===== src/rtl/pad_bus_ctrl.sv =====
// pad_bus_ctrl: half-duplex arbiter and pad sequencer for a shared bidirectional off-chip bus.
// Latency: TX strobe 1 cycle after accept (TURN+1 on a direction change); rx_valid 3 cycles after a synchronous remote strobe rise.
// Backpressure: tx_ready/rx_ack are offered only in IDLE to one winner; everything else waits while busy.
//
// Ports:
//   clk, rst_n              clock, asynchronous active-low reset
//   tx_valid/tx_data/tx_ready   transmit word handshake (tx_ready combinational)
//   rx_req/rx_ack               receive request handshake (rx_ack combinational)
//   rx_valid/rx_data/rx_timeout receive result pulses; rx_data holds until the next capture
//   pad_dout/pad_din/pad_en     bidirectional pad DataOut/DataIn/EN (EN=1: chip drives)
//   pad_dir_o/pad_stb_o         direction and strobe output pads
//   pad_stb_i                   remote strobe, asynchronous to clk
//   busy                        FSM is not idle
module pad_bus_ctrl #(
  parameter int WIDTH = 8,
  parameter int TURN  = 2,
  parameter int TMO   = 255
) (
  input  logic             clk,
  input  logic             rst_n,
  input  logic             tx_valid,
  input  logic [WIDTH-1:0] tx_data,
  output logic             tx_ready,
  input  logic             rx_req,
  output logic             rx_ack,
  output logic             rx_valid,
  output logic [WIDTH-1:0] rx_data,
  output logic             rx_timeout,
  output logic [WIDTH-1:0] pad_dout,
  input  logic [WIDTH-1:0] pad_din,
  output logic             pad_en,
  output logic             pad_dir_o,
  output logic             pad_stb_o,
  input  logic             pad_stb_i,
  output logic             busy
);

  localparam int TW = $clog2(TURN + 1);
  localparam int MW = $clog2(TMO + 1);
  localparam logic [TW-1:0] TURN_LAST = TW'(TURN - 1);
  localparam logic [MW-1:0] TMO_LAST  = MW'(TMO - 1);

  typedef enum logic [2:0] {
    S_IDLE,
    S_TURN,
    S_TX_STB,
    S_TX_HOLD,
    S_RX_WAIT
  } state_t;

  state_t           state, state_nxt;
  logic             dir;        // 0 = RX, 1 = TX
  logic             pend_dir;   // direction being switched to while in TURN
  logic             last_tx;    // last grant was TX; loses the next tie
  logic [TW-1:0]    turn_cnt;
  logic [MW-1:0]    tmo_cnt;
  logic [2:0]       stb_sync;   // [1:0] synchronizer, [2] previous value for edge detect
  logic [WIDTH-1:0] dout_q;
  logic [WIDTH-1:0] rx_data_q;
  logic             rx_valid_q;
  logic             rx_timeout_q;

  logic tx_win, rx_win, stb_edge, tmo_hit;

  // Tie goes to the side that was not granted last.
  assign tx_win   = tx_valid & (~rx_req | ~last_tx);
  assign rx_win   = rx_req & (~tx_valid | last_tx);
  assign stb_edge = stb_sync[1] & ~stb_sync[2];
  assign tmo_hit  = (tmo_cnt == TMO_LAST);

  // State register
  always_ff @(posedge clk or negedge rst_n) begin
    if (!rst_n) state <= S_IDLE;
    else        state <= state_nxt;
  end

  // Next-state logic
  always_comb begin
    state_nxt = state;
    case (state)
      S_IDLE: begin
        if (tx_win)      state_nxt = dir ? S_TX_STB : S_TURN;
        else if (rx_win) state_nxt = dir ? S_TURN : S_RX_WAIT;
      end
      S_TURN: begin
        if (turn_cnt == TURN_LAST) state_nxt = pend_dir ? S_TX_STB : S_RX_WAIT;
      end
      S_TX_STB:  state_nxt = S_TX_HOLD;
      S_TX_HOLD: state_nxt = S_IDLE;
      S_RX_WAIT: begin
        // A strobe edge takes priority over a coincident timeout.
        if (stb_edge || tmo_hit) state_nxt = S_IDLE;
      end
      default:   state_nxt = S_IDLE;
    endcase
  end

  // Output decode: registers only, apart from the two handshake grants.
  always_comb begin
    tx_ready  = (state == S_IDLE) & tx_win;
    rx_ack    = (state == S_IDLE) & rx_win;
    pad_en    = dir & (state != S_TURN);
    pad_dir_o = (state == S_TURN) ? pend_dir : dir;
    pad_stb_o = (state == S_TX_STB) | (state == S_RX_WAIT);
    busy      = (state != S_IDLE);
  end

  assign pad_dout   = dout_q;
  assign rx_data    = rx_data_q;
  assign rx_valid   = rx_valid_q;
  assign rx_timeout = rx_timeout_q;

  // Datapath, counters and direction bookkeeping
  always_ff @(posedge clk or negedge rst_n) begin
    if (!rst_n) begin
      dir          <= 1'b0;
      pend_dir     <= 1'b0;
      last_tx      <= 1'b0;
      turn_cnt     <= '0;
      tmo_cnt      <= '0;
      stb_sync     <= '0;
      dout_q       <= '0;
      rx_data_q    <= '0;
      rx_valid_q   <= 1'b0;
      rx_timeout_q <= 1'b0;
    end else begin
      stb_sync     <= {stb_sync[1:0], pad_stb_i};
      rx_valid_q   <= 1'b0;
      rx_timeout_q <= 1'b0;
      if (state != S_TURN)    turn_cnt <= '0;
      if (state != S_RX_WAIT) tmo_cnt  <= '0;
      case (state)
        S_IDLE: begin
          if (tx_win) begin
            dout_q   <= tx_data;
            last_tx  <= 1'b1;
            pend_dir <= 1'b1;
          end else if (rx_win) begin
            last_tx  <= 1'b0;
            pend_dir <= 1'b0;
          end
        end
        S_TURN: begin
          if (turn_cnt == TURN_LAST) dir <= pend_dir;
          else                       turn_cnt <= turn_cnt + 1'b1;
        end
        S_RX_WAIT: begin
          if (stb_edge) begin
            rx_data_q  <= pad_din;
            rx_valid_q <= 1'b1;
          end else if (tmo_hit) begin
            rx_timeout_q <= 1'b1;
          end else begin
            tmo_cnt <= tmo_cnt + 1'b1;
          end
        end
        default: ;
      endcase
    end
  end

endmodule


===== config.mk =====
export PLATFORM = asap7
export DESIGN_NAME = pad_bus_ctrl
export DESIGN_NICKNAME = d
export VERILOG_FILES = /design/src/rtl/pad_bus_ctrl.sv
export SDC_FILE = /design/constraint.sdc
export NUM_CORES = 1
export LEC_CHECK = 0
export ABC_AREA = 0
export BUFFER_PORTS_ARGS = -buffer_cell BUFx2_ASAP7_75t_R
export CELL_PAD_IN_SITES_DETAIL_PLACEMENT = 0
export CELL_PAD_IN_SITES_GLOBAL_PLACEMENT = 1
export CORE_MARGIN = 1
export CORE_UTILIZATION = 39
export CORNER = TC
export CTS_CLUSTER_DIAMETER = 25
export CTS_CLUSTER_SIZE = 20
export DETAILED_ROUTE_END_ITERATION = 8
export GPL_TIMING_DRIVEN = 0
export PLACE_DENSITY_LB_ADDON = 0.1
export SYNTH_ARGS = -nofsm -noshare
export SYNTH_HDL_FRONTEND = slang
export SYNTH_SLANG_ARGS = --single-unit
export TNS_END_PERCENT = 20

===== constraint.sdc =====
# times in ps, capacitances in fF
create_clock -name clk -period 240 [get_ports clk]
set_input_delay 24 -clock clk [delete_from_list [all_inputs] [get_ports clk]]
set_output_delay 24 -clock clk [all_outputs]
set_load 0.5 [all_outputs]

===== asap7_excerpts/config.mk =====
# Some lines of asap7/config.mk
# The design's config.mk overrides what is set with ?=.
export DONT_USE_CELLS          = *x1p*_ASAP7* *xp*_ASAP7*
export DONT_USE_CELLS          += SDF* ICG*
export IO_PLACER_H             ?= M4
export IO_PLACER_V             ?= M5
export PLACE_DENSITY ?= 0.60
export MIN_ROUTING_LAYER       ?= M2
export MIN_CLK_ROUTING_LAYER   ?= M4
export MAX_ROUTING_LAYER       ?= M7

===== asap7_excerpts/tech.lef =====
# Some lines of asap7/lef/asap7_tech_1x_201209.lef
LAYER M1
  TYPE ROUTING ;
  DIRECTION VERTICAL ;
  PITCH 0.036 ;
  WIDTH 0.018 ;
END M1
LAYER M2
  TYPE ROUTING ;
  DIRECTION HORIZONTAL ;
  WIDTH 0.018 ;
  PITCH 0.045 0.036 ;
END M2
LAYER M3
  TYPE ROUTING ;
  DIRECTION VERTICAL ;
  PITCH 0.036 ;
  WIDTH 0.018 ;
END M3
LAYER M4
  TYPE ROUTING ;
  DIRECTION HORIZONTAL ;
  PITCH 0.048 ;
  WIDTH 0.024 ;
END M4
LAYER M5
  TYPE ROUTING ;
  DIRECTION VERTICAL ;
  PITCH 0.048 ;
  WIDTH 0.024 ;
END M5
LAYER M6
  TYPE ROUTING ;
  DIRECTION HORIZONTAL ;
  PITCH 0.064 ;
  WIDTH 0.032 ;
END M6
LAYER M7
  TYPE ROUTING ;
  DIRECTION VERTICAL ;
  PITCH 0.064 ;
  WIDTH 0.032 ;
  TYPE ROUTING ;
  DIRECTION VERTICAL ;
END M7
# Some lines of asap7/lef/asap7sc7p5t_28_R_1x_220121a.lef
SITE asap7sc7p5t
  CLASS CORE ;
  SIZE 0.054 BY 0.270 ;
END asap7sc7p5t

===== asap7_excerpts/setRC.tcl =====
# Some lines of asap7/setRC.tcl
# kohm/um and fF/um, for estimates until the routed wires are extracted.
set_layer_rc -layer M2 -resistance 4.62311E-02 -capacitance 1.84542E-01
set_layer_rc -layer M3 -resistance 3.63251E-02 -capacitance 1.53955E-01
set_layer_rc -layer M4 -resistance 2.03083E-02 -capacitance 1.89434E-01
set_layer_rc -layer M5 -resistance 1.93005E-02 -capacitance 1.71593E-01
set_layer_rc -layer M6 -resistance 1.18619E-02 -capacitance 1.76146E-01
set_layer_rc -layer M7 -resistance 1.25311E-02 -capacitance 1.47030E-01
set_wire_rc -signal -resistance 3.23151E-02 -capacitance 1.73323E-01
set_wire_rc -clock -resistance 5.13971E-02 -capacitance 1.44549E-01

===== asap7_excerpts/cells.lib =====
/* Excerpt of the cell library that the flow read, with its values unchanged. It holds, for a
   selection of cell families, the type with the most total area after synthesis (run 1). It also
   covers part of the worst setup path after layout (run 1). Delay tables are given for some arcs of
   that path, cut to the rows and columns near its slews and loads. Further tables are examples,
   with their first few index points only. All files have the units and conditions of the first.
   Other cells, attributes and tables are omitted. */
/* asap7/lib/NLDM/asap7sc7p5t_AO_RVT_TT_nldm_211120.lib.gz */
library (asap7sc7p5t_AO_RVT_TT_nldm_211120) {
  delay_model : table_lookup;
  capacitive_load_unit (1,ff);
  leakage_power_unit : "1pW";
  time_unit : "1ps";
  voltage_unit : "1V";
  nom_temperature : 25;
  nom_voltage : 0.7;
  operating_conditions (PVT_0P7V_25C) {
    process : 1;
    temperature : 25;
    voltage : 0.7;
  }
  cell (AO21x1_ASAP7_75t_R) {
    area : 0.08748;
    leakage_power () {
      value : 121.333;
    }
    pin (Y) {
      direction : output;
      function : "(A1 * A2) + (B)";
    }
    pin (A1) {
      direction : input;
      capacitance : 0.556025;
    }
    pin (A2) {
      direction : input;
      capacitance : 0.57002;
    }
    pin (B) {
      direction : input;
      capacitance : 0.570737;
    }
  }
}
/* asap7/lib/NLDM/asap7sc7p5t_INVBUF_RVT_TT_nldm_220122.lib.gz */
library (asap7sc7p5t_INVBUF_RVT_TT_nldm_211120) {
  lu_table_template (delay_template_7x7_x1) {
    variable_1 : input_net_transition;
    variable_2 : total_output_net_capacitance;
  }
  cell (BUFx3_ASAP7_75t_R) {
    area : 0.08748;
    pin (Y) {
      direction : output;
      function : "A";
      timing () {
        related_pin : "A";
        timing_sense : positive_unate;
        timing_type : combinational;
        cell_rise (delay_template_7x7_x1) {
          index_1 ("10, 20, 40, 80");
          index_2 ("1.44, 2.88, 5.76, 11.52");
          values ( \
            "17.108, 19.5031, 23.7218, 31.6066", \
            "20.3993, 22.7706, 26.961, 34.7612", \
            "25.6271, 28.069, 32.3295, 40.228", \
            "32.6833, 35.2581, 39.5581, 47.4627" \
          );
        }
      }
    }
    pin (A) {
      direction : input;
      capacitance : 0.62959;
    }
  }
  cell (BUFx6f_ASAP7_75t_R) {
    area : 0.1458;
    pin (Y) {
      direction : output;
      function : "A";
      timing () {
        related_pin : "A";
        timing_sense : positive_unate;
        timing_type : combinational;
        cell_rise (delay_template_7x7_x1) {
          index_1 ("20, 40");
          index_2 ("2.88, 5.76");
          values ( \
            "19.7255, 22.1322", \
            "24.7103, 27.1907" \
          );
        }
      }
    }
    pin (A) {
      direction : input;
      capacitance : 1.20287;
    }
  }
  cell (INVx1_ASAP7_75t_R) {
    area : 0.04374;
    leakage_power () {
      value : 51.1588;
    }
    pin (Y) {
      direction : output;
      function : "!A";
    }
    pin (A) {
      direction : input;
      capacitance : 0.619928;
    }
  }
}
/* asap7/lib/NLDM/asap7sc7p5t_SEQ_RVT_TT_nldm_220123.lib */
library (asap7sc7p5t_SEQ_RVT_TT_nldm_220123) {
  lu_table_template (delay_template_7x7) {
    variable_1 : input_net_transition;
    variable_2 : total_output_net_capacitance;
  }
  power_lut_template (passive_power_template_7x1) {
    variable_1 : input_transition_time;
  }
  cell (DFFASRHQNx1_ASAP7_75t_R) {
    area : 0.37908;
    leakage_power () {
      value : 288.555;
    }
    pin (QN) {
      direction : output;
      function : "IQN";
      timing () {
        related_pin : "CLK";
        timing_sense : non_unate;
        timing_type : rising_edge;
        cell_rise (delay_template_7x7) {
          index_1 ("20, 40");
          index_2 ("1.44, 2.88");
          values ( \
            "61.5683, 70.0939", \
            "67.1315, 75.668" \
          );
        }
      }
    }
    pin (CLK) {
      direction : input;
      capacitance : 0.462899;
      internal_power () {
        when : "(!D * !RESETN * !SETN * !QN)";
        rise_power (passive_power_template_7x1) {
          index_1 ("5, 10");
          values ( \
            "0.267014, 0.264108" \
          );
        }
      }
    }
    pin (D) {
      direction : input;
      capacitance : 0.561679;
    }
    pin (RESETN) {
      direction : input;
      capacitance : 0.73979;
    }
    pin (SETN) {
      direction : input;
      capacitance : 1.07945;
    }
    ff (IQN,IQNN) {
      clear : "!SETN";
      clocked_on : "CLK";
      next_state : "!D";
      preset : "!RESETN";
    }
  }
}
/* asap7/lib/NLDM/asap7sc7p5t_SIMPLE_RVT_TT_nldm_211120.lib.gz */
library (asap7sc7p5t_SIMPLE_RVT_TT_nldm_211120) {
  lu_table_template (delay_template_7x7_x1) {
    variable_1 : input_net_transition;
    variable_2 : total_output_net_capacitance;
  }
  power_lut_template (power_template_7x7_x1) {
    variable_1 : input_transition_time;
    variable_2 : total_output_net_capacitance;
  }
  cell (AND3x1_ASAP7_75t_R) {
    area : 0.08748;
    leakage_power () {
      value : 100.76;
    }
    pin (Y) {
      direction : output;
      function : "(A * B * C)";
      timing () {
        related_pin : "B";
        timing_sense : positive_unate;
        timing_type : combinational;
        cell_rise (delay_template_7x7_x1) {
          index_1 ("5, 10, 20");
          index_2 ("0.72, 1.44, 2.88");
          values ( \
            "22.9573, 26.7061, 33.1734", \
            "24.1001, 27.8392, 34.2918", \
            "26.3619, 30.0796, 36.5231" \
          );
        }
      }
      internal_power () {
        related_pin : "C";
        rise_power (power_template_7x7_x1) {
          index_1 ("5, 10");
          index_2 ("0.72, 1.44, 2.88");
          values ( \
            "0.0961498, 0.100344, 0.104852", \
            "0.092988, 0.09699, 0.101525" \
          );
        }
      }
    }
    pin (A) {
      direction : input;
      capacitance : 0.589755;
    }
    pin (B) {
      direction : input;
      capacitance : 0.553015;
    }
    pin (C) {
      direction : input;
      capacitance : 0.55229;
    }
  }
  cell (AND3x4_ASAP7_75t_R) {
    area : 0.20412;
    pin (Y) {
      direction : output;
      function : "(A * B * C)";
      timing () {
        related_pin : "C";
        timing_sense : positive_unate;
        timing_type : combinational;
        cell_rise (delay_template_7x7_x1) {
          index_1 ("5, 10, 20");
          index_2 ("2.88, 5.76");
          values ( \
            "27.9807, 32.2054", \
            "29.1977, 33.4311", \
            "31.2124, 35.4305" \
          );
        }
      }
    }
    pin (A) {
      direction : input;
      capacitance : 0.994911;
    }
    pin (B) {
      direction : input;
      capacitance : 0.952843;
    }
    pin (C) {
      direction : input;
      capacitance : 0.984791;
    }
  }
}

Use of the excerpt's cells after synthesis (run 1)
{"lib_cell": "DFFASRHQNx1", "count": 36, "total_area_um2": 13.647}
{"lib_cell": "AND3x1", "count": 28, "total_area_um2": 2.449}
{"lib_cell": "AO21x1", "count": 20, "total_area_um2": 1.750}
{"lib_cell": "INVx1", "count": 32, "total_area_um2": 1.400}
{"lib_cell": "other types (18)", "count": 57, "total_area_um2": 5.672}
{"lib_cell": "total", "count": 173, "total_area_um2": 24.917}

Slew, load and delay along the final worst setup path (run 1)
Extracted parasitics: loads include the wires, and delays are computed at the effective capacitance, not at the whole load.
{"block": "layout_launch", "path_type": "register -> output", "launch_clk_at_ps": 50.4}
{"lib_cell": "DFFASRHQNx1", "pins": "CLK to QN", "edge_in_out": "rise to rise", "input_wire_delay_ps": 0.0, "input_slew_ps": 30.8, "output_load_fF": 1.69, "arc_delay_ps": 66.0}
{"lib_cell": "BUFx3", "pins": "A to Y", "edge_in_out": "rise to rise", "input_wire_delay_ps": 0.2, "input_slew_ps": 28.8, "output_load_fF": 2.96, "arc_delay_ps": 25.1}
{"lib_cell": "AND3x4", "pins": "C to Y", "edge_in_out": "rise to rise", "input_wire_delay_ps": 0.3, "input_slew_ps": 13.6, "output_load_fF": 5.36, "arc_delay_ps": 33.2}
{"lib_cell": "BUFx6f", "pins": "A to Y", "edge_in_out": "rise to rise", "input_wire_delay_ps": 0.7, "input_slew_ps": 21.2, "output_load_fF": 2.76, "arc_delay_ps": 19.9}
{"lib_cell": "AND3x1", "pins": "B to Y", "edge_in_out": "rise to rise", "input_wire_delay_ps": 0.2, "input_slew_ps": 8.6, "output_load_fF": 0.75, "arc_delay_ps": 23.9}
{"lib_cell": "BUFx3", "pins": "A to Y", "edge_in_out": "rise to rise", "input_wire_delay_ps": 0.1, "input_slew_ps": 12.9, "output_load_fF": 0.65, "arc_delay_ps": 16.8}
{"block": "layout_capture", "t_arrival_ps": 236.8, "t_required_ps": 216.0, "setup_slack_ps": -20.8}

==> results.json, run 1 <==
{
  "largest_net_degree_at_the_start_of_global_routing": 37,
  "floorplan.core_area_um2": 62.15,
  "power_report.internal_total_mw": 0.4569,
  "failed_checks": "setup timing",
  "wirelength_um": 476,
  "p_clk_frac": 0.149,
  "syn-mean-instance-area_um2": 0.1440,
  "clk_path_buf_depth": 2,
  "number_of_non_filler_instances_in_the_completed_layout": 348,
  "maxCapViolations": 0,
  "hold_path_class": "input port to register",
  "placed_cells_incl_taps": 310,
  "power.share.combinational": 0.507,
  "synth_top_area_share": 0.5477,
  "chipHeight_um": 9.993,
  "fin_worst_hold_slack_ps": 8.149,
  "finalWorstSetupSlack_ps": -20.80,
  "data_arrival_at_the_endpoint_of_the_critical_path_ps": 237,
  "cts_tree": "done",
  "timing.critical_path.required_ps": 216,
  "grt_setup_unrepaired": "true",
  "routed-wl-m4_um": 36,
  "detail_route.vias_per_cell": 5.365,
  "setup.worst_path.end_class": "output port",
  "num_vias": 1867,
  "synthCells": 173,
  "highest_ir_drop_seen_on_vdd_mv": 4.166,
  "yosys_warnings": 1,
  "p_leak_nw": 23.83,
  "post-dp-hpwl_um": 338,
  "power.share.switching": 0.3444,
  "report.final.slew_viol_count": 0,
  "grt_first_pass_wirelength_um": 794,
  "placement.io_buffers": 44,
  "status": "finished with violations",
  "detailedRoute.firstIterationViolations": 34,
  "worst-path-max-fanout": 5,
  "yosys-top-cells-area": "DFFASRHQNx1, AND3x1, AO21x1",
  "r2r_path_start": "tmo_cnt[5]",
  "max_clock_freq_mhz": 3834,
  "global_route.overflow_total": 0,
  "critPathLaunchType": "register",
  "synth.ff_latch_count": 36,
  "insertedDiodeCount": 0,
  "initial_utilization": 0.4009,
  "setup_violations": 9,
  "core.rowCount": 29,
  "hold_path.startpoint": "tx_data[6]",
  "drc_errors": 0,
  "slew-limit-headroom": 0.4970,
  "tritoncts.num_buffers": 5,
  "clk_pin_slew_ps": 31,
  "clock_sinks": 36,
  "synth_async_sr_flop_share": 1.000,
  "criticalPathCategory": "register to output port",
  "finClkSkew_ps": 4.092,
  "grt_pass1_vias": 1853,
  "syn2layout_area_growth_pct": 40.49,
  "clock_tree.root_cell": "BUFx2",
  "h-tree-depth": 2,
  "post_synth_num_cell_types": 22,
  "start_point_of_the_critical_path": "state[0]",
  "seq_area_frac_synth": 0.5477,
  "die_area_um2": 99.86,
  "finish.net_count": 311,
  "chipWidth_um": 9.993,
  "drt_pass1_iterations": 4,
  "design.portCount": 45,
  "finalWeightedCongestion": 0.5152,
  "worst_skew_pair.late_latency_ps": 51,
  "layout_min_cycle_time_ps": 260.8,
  "route.detailed.wl_per_inst_um": 1.368,
  "timing_worst_slew_pin_value_ps": 161.0,
  "netSwitchingPower_mw": 0.2401,
  "timing.final.crit_share": 1.087,
  "setup_tns_after_final_layout_ps": -98.53,
  "synthesis.area_um2": 24.92,
  "routedLengthm2_um": 193,
  "final_power_mw": 0.6970,
  "pwr_density_cell_nw_per_um2": 19910,
  "synth_flop_cell": "DFFASRHQNx1",
  "layout-drive-gt1-share": 0.3828,
  "antenna_violating_nets_post_route": 0,
  "sequential_share_of_power": 0.344,
  "track_usage": 0.06150,
  "final-hold-violation-count": 0,
  "m3_wire_len_um": 228,
  "synth_area_leader_cell": "DFFASRHQNx1"
}
-- final timing paths --
path                                    end  slack [ps]  depth (start not counted)
worst max-delay path                 rx_ack         -21                          5
worst min-delay path            pad_dout[6]           8                          3
worst max register to register   tmo_cnt[5]         -19                          5
worst min register to register  stb_sync[1]          46                          1
max in group asynchronous           last_tx         191                          2
min in group asynchronous        tmo_cnt[4]          10                          2
-- critical path, stage by stage, from the launching register on --
cell and delay (ps):
DFFASRHQNx1 66, BUFx3 25, AND3x4 33, BUFx6f 20
AND3x1 24, BUFx3 17
-- per-stage QoR --
| stage | cell area (µm²) | utilization | setup slack (ps) |
|---|---|---|---|
| after floorplan | 26.45 | - | -13.29 |
| after global placement | 31.35 | 0.5043 | -25.65 |
| after detailed placement | 31.35 | 0.5043 | -25.92 |
| after CTS | 34.85 | 0.5606 | -21.71 |
| after global routing | 35.01 | 0.5632 | -29.13 |
| final | 35.01 | 0.5632 | -20.80 |
-- layer usage --
layer	share of wire	GRT usage	vias to the layer above
M7	0	0	-
M6	0	0	0
M5	0.036	0.01757	0
M4	0.076	0.02794	25
M3	0.48	0.1251	78
M2	0.41	0.1289	1007
M1	-	-	757
-- cell usage in the layout, fill, tap and decap left out, drive strengths merged --
cell / instances
OAI22: 1
TIEHI: 36
OR2: 2
AND3: 29
AO32: 1
OR3: 3
OA21: 6
XOR2: 2
DFFASRHQN: 36
AND2: 4
AO21: 20
BUF: 89
AO211: 1
NAND2: 9
AOI21: 3
INV: 33
OAI21: 5
AOI211: 1
OR4: 4
NOR2: 5
-- state kept, by name, indices dropped and copies added, names as in the netlist --
signal,count
pad_dout,8
stb_sync,3
tmo_cnt,8
rx_data,8
dir,1
rx_valid,1
turn_cnt,2
state,3
rx_timeout,1
last_tx,1
-- cell families after synthesis --
kind of cell | after synthesis | synth area share
and+or+nand+nor | 56 | 0.1995
AOI/OAI and AO/OA | 38 | 0.1592
other | 1 | 0.001755
DFF | 36 | 0.5477
buffers and inverters | 40 | 0.07899
xor gates and xnor gates | 2 | 0.01287
-- power by group through the flow --
stage	clock network (mW)	logic, mW	registers, mW
floorplan	0	0.207	0.248
global placement	0	0.295	0.251
detailed placement	0	0.295	0.252
CTS	0.106	0.353	0.240
global route	0.111	0.374	0.243
finish	0.104	0.353	0.240
-- cells in the mapped netlist (2+ instances only) --
| cell type | n |
|---|---|
| XOR2x2 | 2 |
| AND2x2 | 4 |
| INVx1 | 32 |
| AOI21x1 | 3 |
| OR2x2 | 2 |
| OA21x2 | 6 |
| NAND2x1 | 9 |
| AO21x1 | 20 |
| OAI21x1 | 5 |
| OR4x1 | 4 |
| AND3x1 | 28 |
| BUFx2 | 7 |
| DFFASRHQNx1 | 36 |
| OR3x1 | 3 |
| NOR2x1 | 5 |
-- what timing repair did --
item,4_1_cts,5_1_grt
hold buffers,21,1
hold endpoints to repair,39,1
pin swaps,5,1
gates resized for setup,19,0
endpoints found under the setup margin,19,11
setup buffers,8,1
-- layout make-up --
type | instances | area (µm²)
Fill cell | 359 | 27.15
Sequential cell | 36 | 13.65
Multi-Input combinational cell | 96 | 9.506
Timing Repair Buffer | 75 | 5.642
Tap cell | 58 | 1.691
Tie cell | 36 | 1.575
Inverter | 33 | 1.487
Buffer | 7 | 0.7436
Clock buffer | 7 | 0.7144
Note: power is estimated with default switching activity, not from simulation.
==> run 2: changes to the inputs <==
Settings changed: CORE_UTILIZATION 39 to 43, REMOVE_ABC_BUFFERS set to 1.
Clock period 240 ps to 242 ps, I/O delays scaled along.
==> results.json, run 2 (synthesis gave the netlist of run 1 again) <==
{
  "final_power_mw": 0.7447,
  "setup.worst_path.end_class": "output port",
  "h-tree-depth": 2,
  "final-hold-violation-count": 0,
  "track_usage": 0.07221,
  "detail_route.vias_per_cell": 5.496,
  "worst-path-max-fanout": 5,
  "syn2layout_area_growth_pct": 45.17,
  "cp_cell_sequence": "BUFx3 > OR3x1 > AOI21x1 > BUFx3",
  "num_vias": 1940,
  "critPathLaunchType": "register",
  "largest_net_degree_at_the_start_of_global_routing": 37,
  "slowest_stage": "DFFASRHQNx1",
  "clk_path_buf_depth": 2,
  "nFillCells": 321,
  "setup_violations": 11,
  "timing.final.crit_share": 1.055,
  "chipWidth_um": 9.612,
  "failed_checks": "setup timing",
  "chipHeight_um": 9.612,
  "report.final.slew_viol_count": 0,
  "detailedRoute.firstIterationViolations": 25,
  "global_route.overflow_total": 0,
  "p_clk_frac": 0.140,
  "clock_tree.root_cell": "BUFx2",
  "layout-drive-gt1-share": 0.4181,
  "setup_tns_after_final_layout_ps": -65.75,
  "timing_worst_slew_pin_value_ps": 160.3,
  "netSwitchingPower_mw": 0.2570,
  "insertedDiodeCount": 0,
  "highest_ir_drop_seen_on_vdd_mv": 4.254,
  "core.rowCount": 27,
  "fin_worst_hold_slack_ps": 6.190,
  "floorplan.core_area_um2": 55.11,
  "route.detailed.wl_per_inst_um": 1.408,
  "start_point_of_the_critical_path": "state[0]",
  "finish.net_count": 320,
  "cp-endpoint": "pad_dir_o",
  "design.portCount": 45,
  "regToRegSetupSlack_ps": -5,
  "layout_min_cycle_time_ps": 255.3,
  "r2r_end": "state[0]",
  "grt_pass1_vias": 1921,
  "status": "finished with violations",
  "data_arrival_at_the_endpoint_of_the_critical_path_ps": 231,
  "sequential_share_of_power": 0.333,
  "crit_path_max_incr_delay_ps": 80,
  "grt_setup_unrepaired": "true",
  "initial_utilization": 0.4521,
  "finalWorstSetupSlack_ps": -13.29,
  "r2r_path_start": "tmo_cnt[5]",
  "finalWeightedCongestion": 0.5327,
  "clk_pin_slew_ps": 32,
  "worst_skew_pair.late_latency_ps": 52,
  "post-dp-hpwl_um": 314.6,
  "pwr_density_cell_nw_per_um2": 20590,
  "antenna_violating_nets_post_route": 0,
  "drc_errors": 0,
  "worstRegToRegCells": 5,
  "grt_first_pass_wirelength_um": 827,
  "timing.critical_path.required_ps": 218,
  "power.share.combinational": 0.527,
  "criticalPathCategory": "register to output port",
  "tritoncts.num_buffers": 5,
  "timing.critical_path.mode_cell": "BUFx3",
  "max_clock_freq_mhz": 3917,
  "finClkSkew_ps": 4.671,
  "placement.setup.worst_slack_ps": -40.04,
  "layout_commonest_cell": "BUFx2",
  "p_leak_nw": 25.85,
  "slew-limit-headroom": 0.4991,
  "cts_tree": "done",
  "drt_pass1_iterations": 3,
  "power_report.internal_total_mw": 0.4877,
  "layout.cells.most_common_list": "BUFx2, DFFASRHQNx1, TIEHIx1",
  "die_area_um2": 92.39,
  "placement.io_buffers": 44,
  "clock_sinks": 36,
  "power.share.switching": 0.3451,
  "wirelength_um": 497,
  "hold_path_class": "input port to register",
  "maxCapViolations": 0
}
[run 2: cell count changes in the layout (fill, tap and decap cells not counted), moves of 2 or more]
cell	delta
AND3x1	-2
AND3x4	+2
NOR2x2	+2
NOR2x1	-2
BUFx3	+14
BUFx2	-6
[run 2: worst min-delay path by stage]
| stage | from | end | slack (ps) | depth (start not counted) |
|---|---|---|---|---|
| 2_1_floorplan | rst_n | dir | 3 | 0 |
| 3_3_place_gp | pad_stb_i | stb_sync[0] | 30 | 1 |
| 3_5_place_dp | pad_stb_i | stb_sync[0] | 30 | 1 |
| 4_1_cts | pad_stb_i | stb_sync[0] | 0.7 | 3 |
| 5_1_grt | tx_data[6] | pad_dout[6] | 2 | 3 |
| 6_report | tx_data[6] | pad_dout[6] | 6 | 3 |
[run 2: area by class of cell]
cell class / count / area (µm²) / share of cell area
Clock buffer: 7 / 0.7144 / 0.01975
Timing Repair Buffer: 90 / 7.144 / 0.1975
Inverter: 33 / 1.502 / 0.04152
Multi-Input combinational cell: 97 / 10.02 / 0.2769
Tap cell: 54 / 1.575 / 0.04353
Sequential cell: 36 / 13.65 / 0.3773
Tie cell: 36 / 1.575 / 0.04353
[run 2: power groups by stage]
stage	Combinational [mW]	Sequential, mW	Clock (mW)
detailed placement	0.272	0.258	0
global route	0.414	0.251	0.110
CTS	0.383	0.248	0.105
finish	0.393	0.248	0.104
global placement	0.272	0.257	0
floorplan	0.187	0.253	0
[run 2: worst max-delay path, delay by kind of cell (launching register included)]
family / cells / cell delay [ps]
buffers and inverters: 2 / 49
DFF: 1 / 80
AOI/OAI and AO/OA: 1 / 15
and+or+nand+nor: 1 / 36
[run 2: stage by stage]
step / area (µm²) / util / cells
global placement: 30.72 / 0.5574 / 299
CTS: 35.59 / 0.6458 / 348
detailed placement: 30.72 / 0.5574 / 299
floorplan: 25.94 / - / 201
finish: 36.17 / 0.6563 / 353
global route: 36.17 / 0.6563 / 353
[run 2: repair_timing]
item                       4_1_cts  5_1_grt
hold buffers                    21        1
setup endpoints to repair       34       20
gates cloned                     1        0
resized for setup               20        4
pin swaps                        6        4
setup buffers                   20        4
hold endpoints to repair        46        1
[run 2: layer usage]
layer  vias to the layer above  GRT usage  routed length [µm]  part of all wire
M4                          28    0.03376                  48             0.097
M3                          98     0.1523                 251              0.51
M2                        1037     0.1392                 172              0.35
M6                           0          0                   0                 0
M5                           0    0.02763                  24             0.048
M1                         777          -                   -                 -
M7                           -          0                   0                 0
==> run 3: changes to the inputs <==
Settings changed: BUFFER_PORTS_ARGS -buffer_cell BUFx2_ASAP7_75t_R to unset, CORE_UTILIZATION 43 to 49, DONT_BUFFER_PORTS set to 1.
==> results.json, run 3 (synthesis gave the netlist of run 1 again) <==
{
  "final_design_area_no_fill_um2": 33.53,
  "hold_depth": 3,
  "finClkSkew_ps": 4.685,
  "wirelength_um": 492,
  "layout.cells.most_common_list": "BUFx2, DFFASRHQNx1, TIEHIx1",
  "final-hold-violation-count": 0,
  "drc_errors": 0,
  "tritoncts.num_buffers": 5,
  "pwr_density_cell_nw_per_um2": 19450,
  "detailedRoute.firstIterationViolations": 34,
  "largest_net_degree_at_the_start_of_global_routing": 37,
  "slew-limit-headroom": 0.5250,
  "h-tree-depth": 2,
  "setup_violations": 2,
  "failed_checks": "setup timing",
  "slowest_stage": "DFFASRHQNx1",
  "cts_tree": "done",
  "layout_commonest_cell": "BUFx2",
  "drt_pass1_iterations": 4,
  "die_area_um2": 83.38,
  "insertedDiodeCount": 0,
  "crit_path_max_incr_delay_ps": 79,
  "highest_ir_drop_seen_on_vdd_mv": 4.562,
  "setup_tns_after_final_layout_ps": -0.4964,
  "status": "finished with violations",
  "grt_pass1_vias": 1883,
  "timing.final.crit_share": 1.002,
  "antenna_violating_nets_post_route": 0,
  "clock_tree.root_cell": "BUFx2",
  "data_arrival_at_the_endpoint_of_the_critical_path_ps": 218,
  "clock_sinks": 36,
  "placement.io_buffers": 0,
  "worstRegToRegCells": 5,
  "design.portCount": 45,
  "grt_setup_unrepaired": "true",
  "criticalPathCategory": "register to output port",
  "worst_hold_path.endpoint": "pad_dout[6]",
  "worst-path-max-fanout": 6,
  "layout_min_cycle_time_ps": 242.5,
  "timing.critical_path.required_ps": 218,
  "core.rowCount": 26,
  "routedLengthm2_um": 147,
  "detail_route.vias_per_cell": 5.663,
  "layout-drive-gt1-share": 0.3432,
  "timing_worst_slew_pin_value_ps": 152.0,
  "m3_wire_len_um": 265,
  "num_vias": 1829,
  "p_leak_nw": 23.26,
  "track_usage": 0.07365,
  "chipHeight_um": 9.131,
  "r2r_end": "tmo_cnt[5]",
  "report.final.slew_viol_count": 0,
  "critPathLaunchType": "register",
  "grt_first_pass_wirelength_um": 798,
  "setup.worst_path.end_class": "output port",
  "hold_path_class": "input port to register",
  "cp_cell_sequence": "BUFx3 > AND3x4 > AND3x1",
  "chipWidth_um": 9.131,
  "clk_path_buf_depth": 2,
  "hold_path.startpoint": "tx_data[6]",
  "routed-wl-m4_um": 58,
  "dpl-instance-area_um2": 27.45,
  "initial_utilization": 0.5018,
  "syn2layout_area_growth_pct": 34.58,
  "r2r_path_start": "tmo_cnt[3]",
  "floorplan.core_area_um2": 49.66,
  "clk_pin_slew_ps": 33,
  "post-dp-hpwl_um": 311.6,
  "finalWeightedCongestion": 0.5406,
  "maxCapViolations": 0,
  "finalWorstSetupSlack_ps": -0.4892,
  "finish.net_count": 291,
  "worst_skew_pair.late_latency_ps": 52,
  "global_route.overflow_total": 0,
  "max_clock_freq_mhz": 4124,
  "regToRegSetupSlack_ps": -0.01,
  "route.detailed.wl_per_inst_um": 1.523
}
[run 3: changes by cell type in the layout (fill, tap and decap cells not counted), sizes merged]
| cell | delta |
|---|---|
| INV | +1 |
| BUF | -29 |
[run 3: per-stage QoR]
step | utilization | cells | setup slack, ps | hold WS (ps) | power, mW
floorplan | - | 201 | -13.71 | 3.037 | 0.4404
CTS | 0.6615 | 317 | -4.143 | 4.519 | 0.6303
global route | 0.6753 | 323 | -7.269 | 2.336 | 0.6772
detailed placement | 0.5528 | 253 | -37.72 | 3.579 | 0.4688
global placement | 0.5528 | 253 | -35.57 | 3.655 | 0.4644
finish | 0.6753 | 323 | -0.4892 | 5.822 | 0.6521
[run 3: critical path, delay by kind of cell (launching register included)]
| kind | cells | cell delay (ps) |
|---|---|---|
| AND/OR/NAND/NOR | 2 | 59 |
| flip-flops | 1 | 79 |
| buffers and inverters | 1 | 28 |
[run 3: worst max path at each step]
stage	slack [ps]	cells after the start	endpoint	start
after detailed placement	-38	3	rx_data[0]	state[1]
after global placement	-36	3	rx_data[0]	state[1]
final	-0.5	3	rx_ack	state[0]
after floorplan	-14	5	tmo_cnt[5]	tmo_cnt[3]
after global routing	-7	3	rx_ack	state[0]
after CTS	-4	5	tmo_cnt[4]	tmo_cnt[1]
[run 3: repair_timing]
| action | 4_1_cts | 5_1_grt |
|---|---|---|
| endpoints found under the setup margin | 34 | 6 |
| hold endpoints to repair | 55 | 0 |
| cloned | 0 | 1 |
| pin swaps | 3 | 4 |
| setup buffers | 14 | 5 |
| hold buffers | 42 | 0 |
| resized for setup | 7 | 4 |
[run 3: per-layer routing]
metal | up-vias | part of all wire | track usage
M4 | 28 | 0.12 | 0.03784
M1 | 720 | - | -
M7 | - | 0 | 0
M2 | 956 | 0.30 | 0.1295
M3 | 125 | 0.54 | 0.1641
M5 | 0 | 0.041 | 0.02603
M6 | 0 | 0 | 0
[run 3: area by class of cell]
cell class              instances  area, µm²
clock inverters                 1    0.08748
tie cells                      36      1.575
fillers                       272      16.13
flip-flops and latches         36      13.65
inverters                      33      1.487
multi-input cells              97      9.885
repair buffers                 61      4.724
clock buffers                   7     0.6124
well taps                      52      1.516
[run 3: where the power goes]
group / switching (mW) / total [mW] / internal [mW]
clock network: 0.0571 / 0.0979 / 0.0408
logic: 0.152 / 0.307 / 0.155
registers: 0.0305 / 0.247 / 0.217
total: 0.239 / 0.652 / 0.413
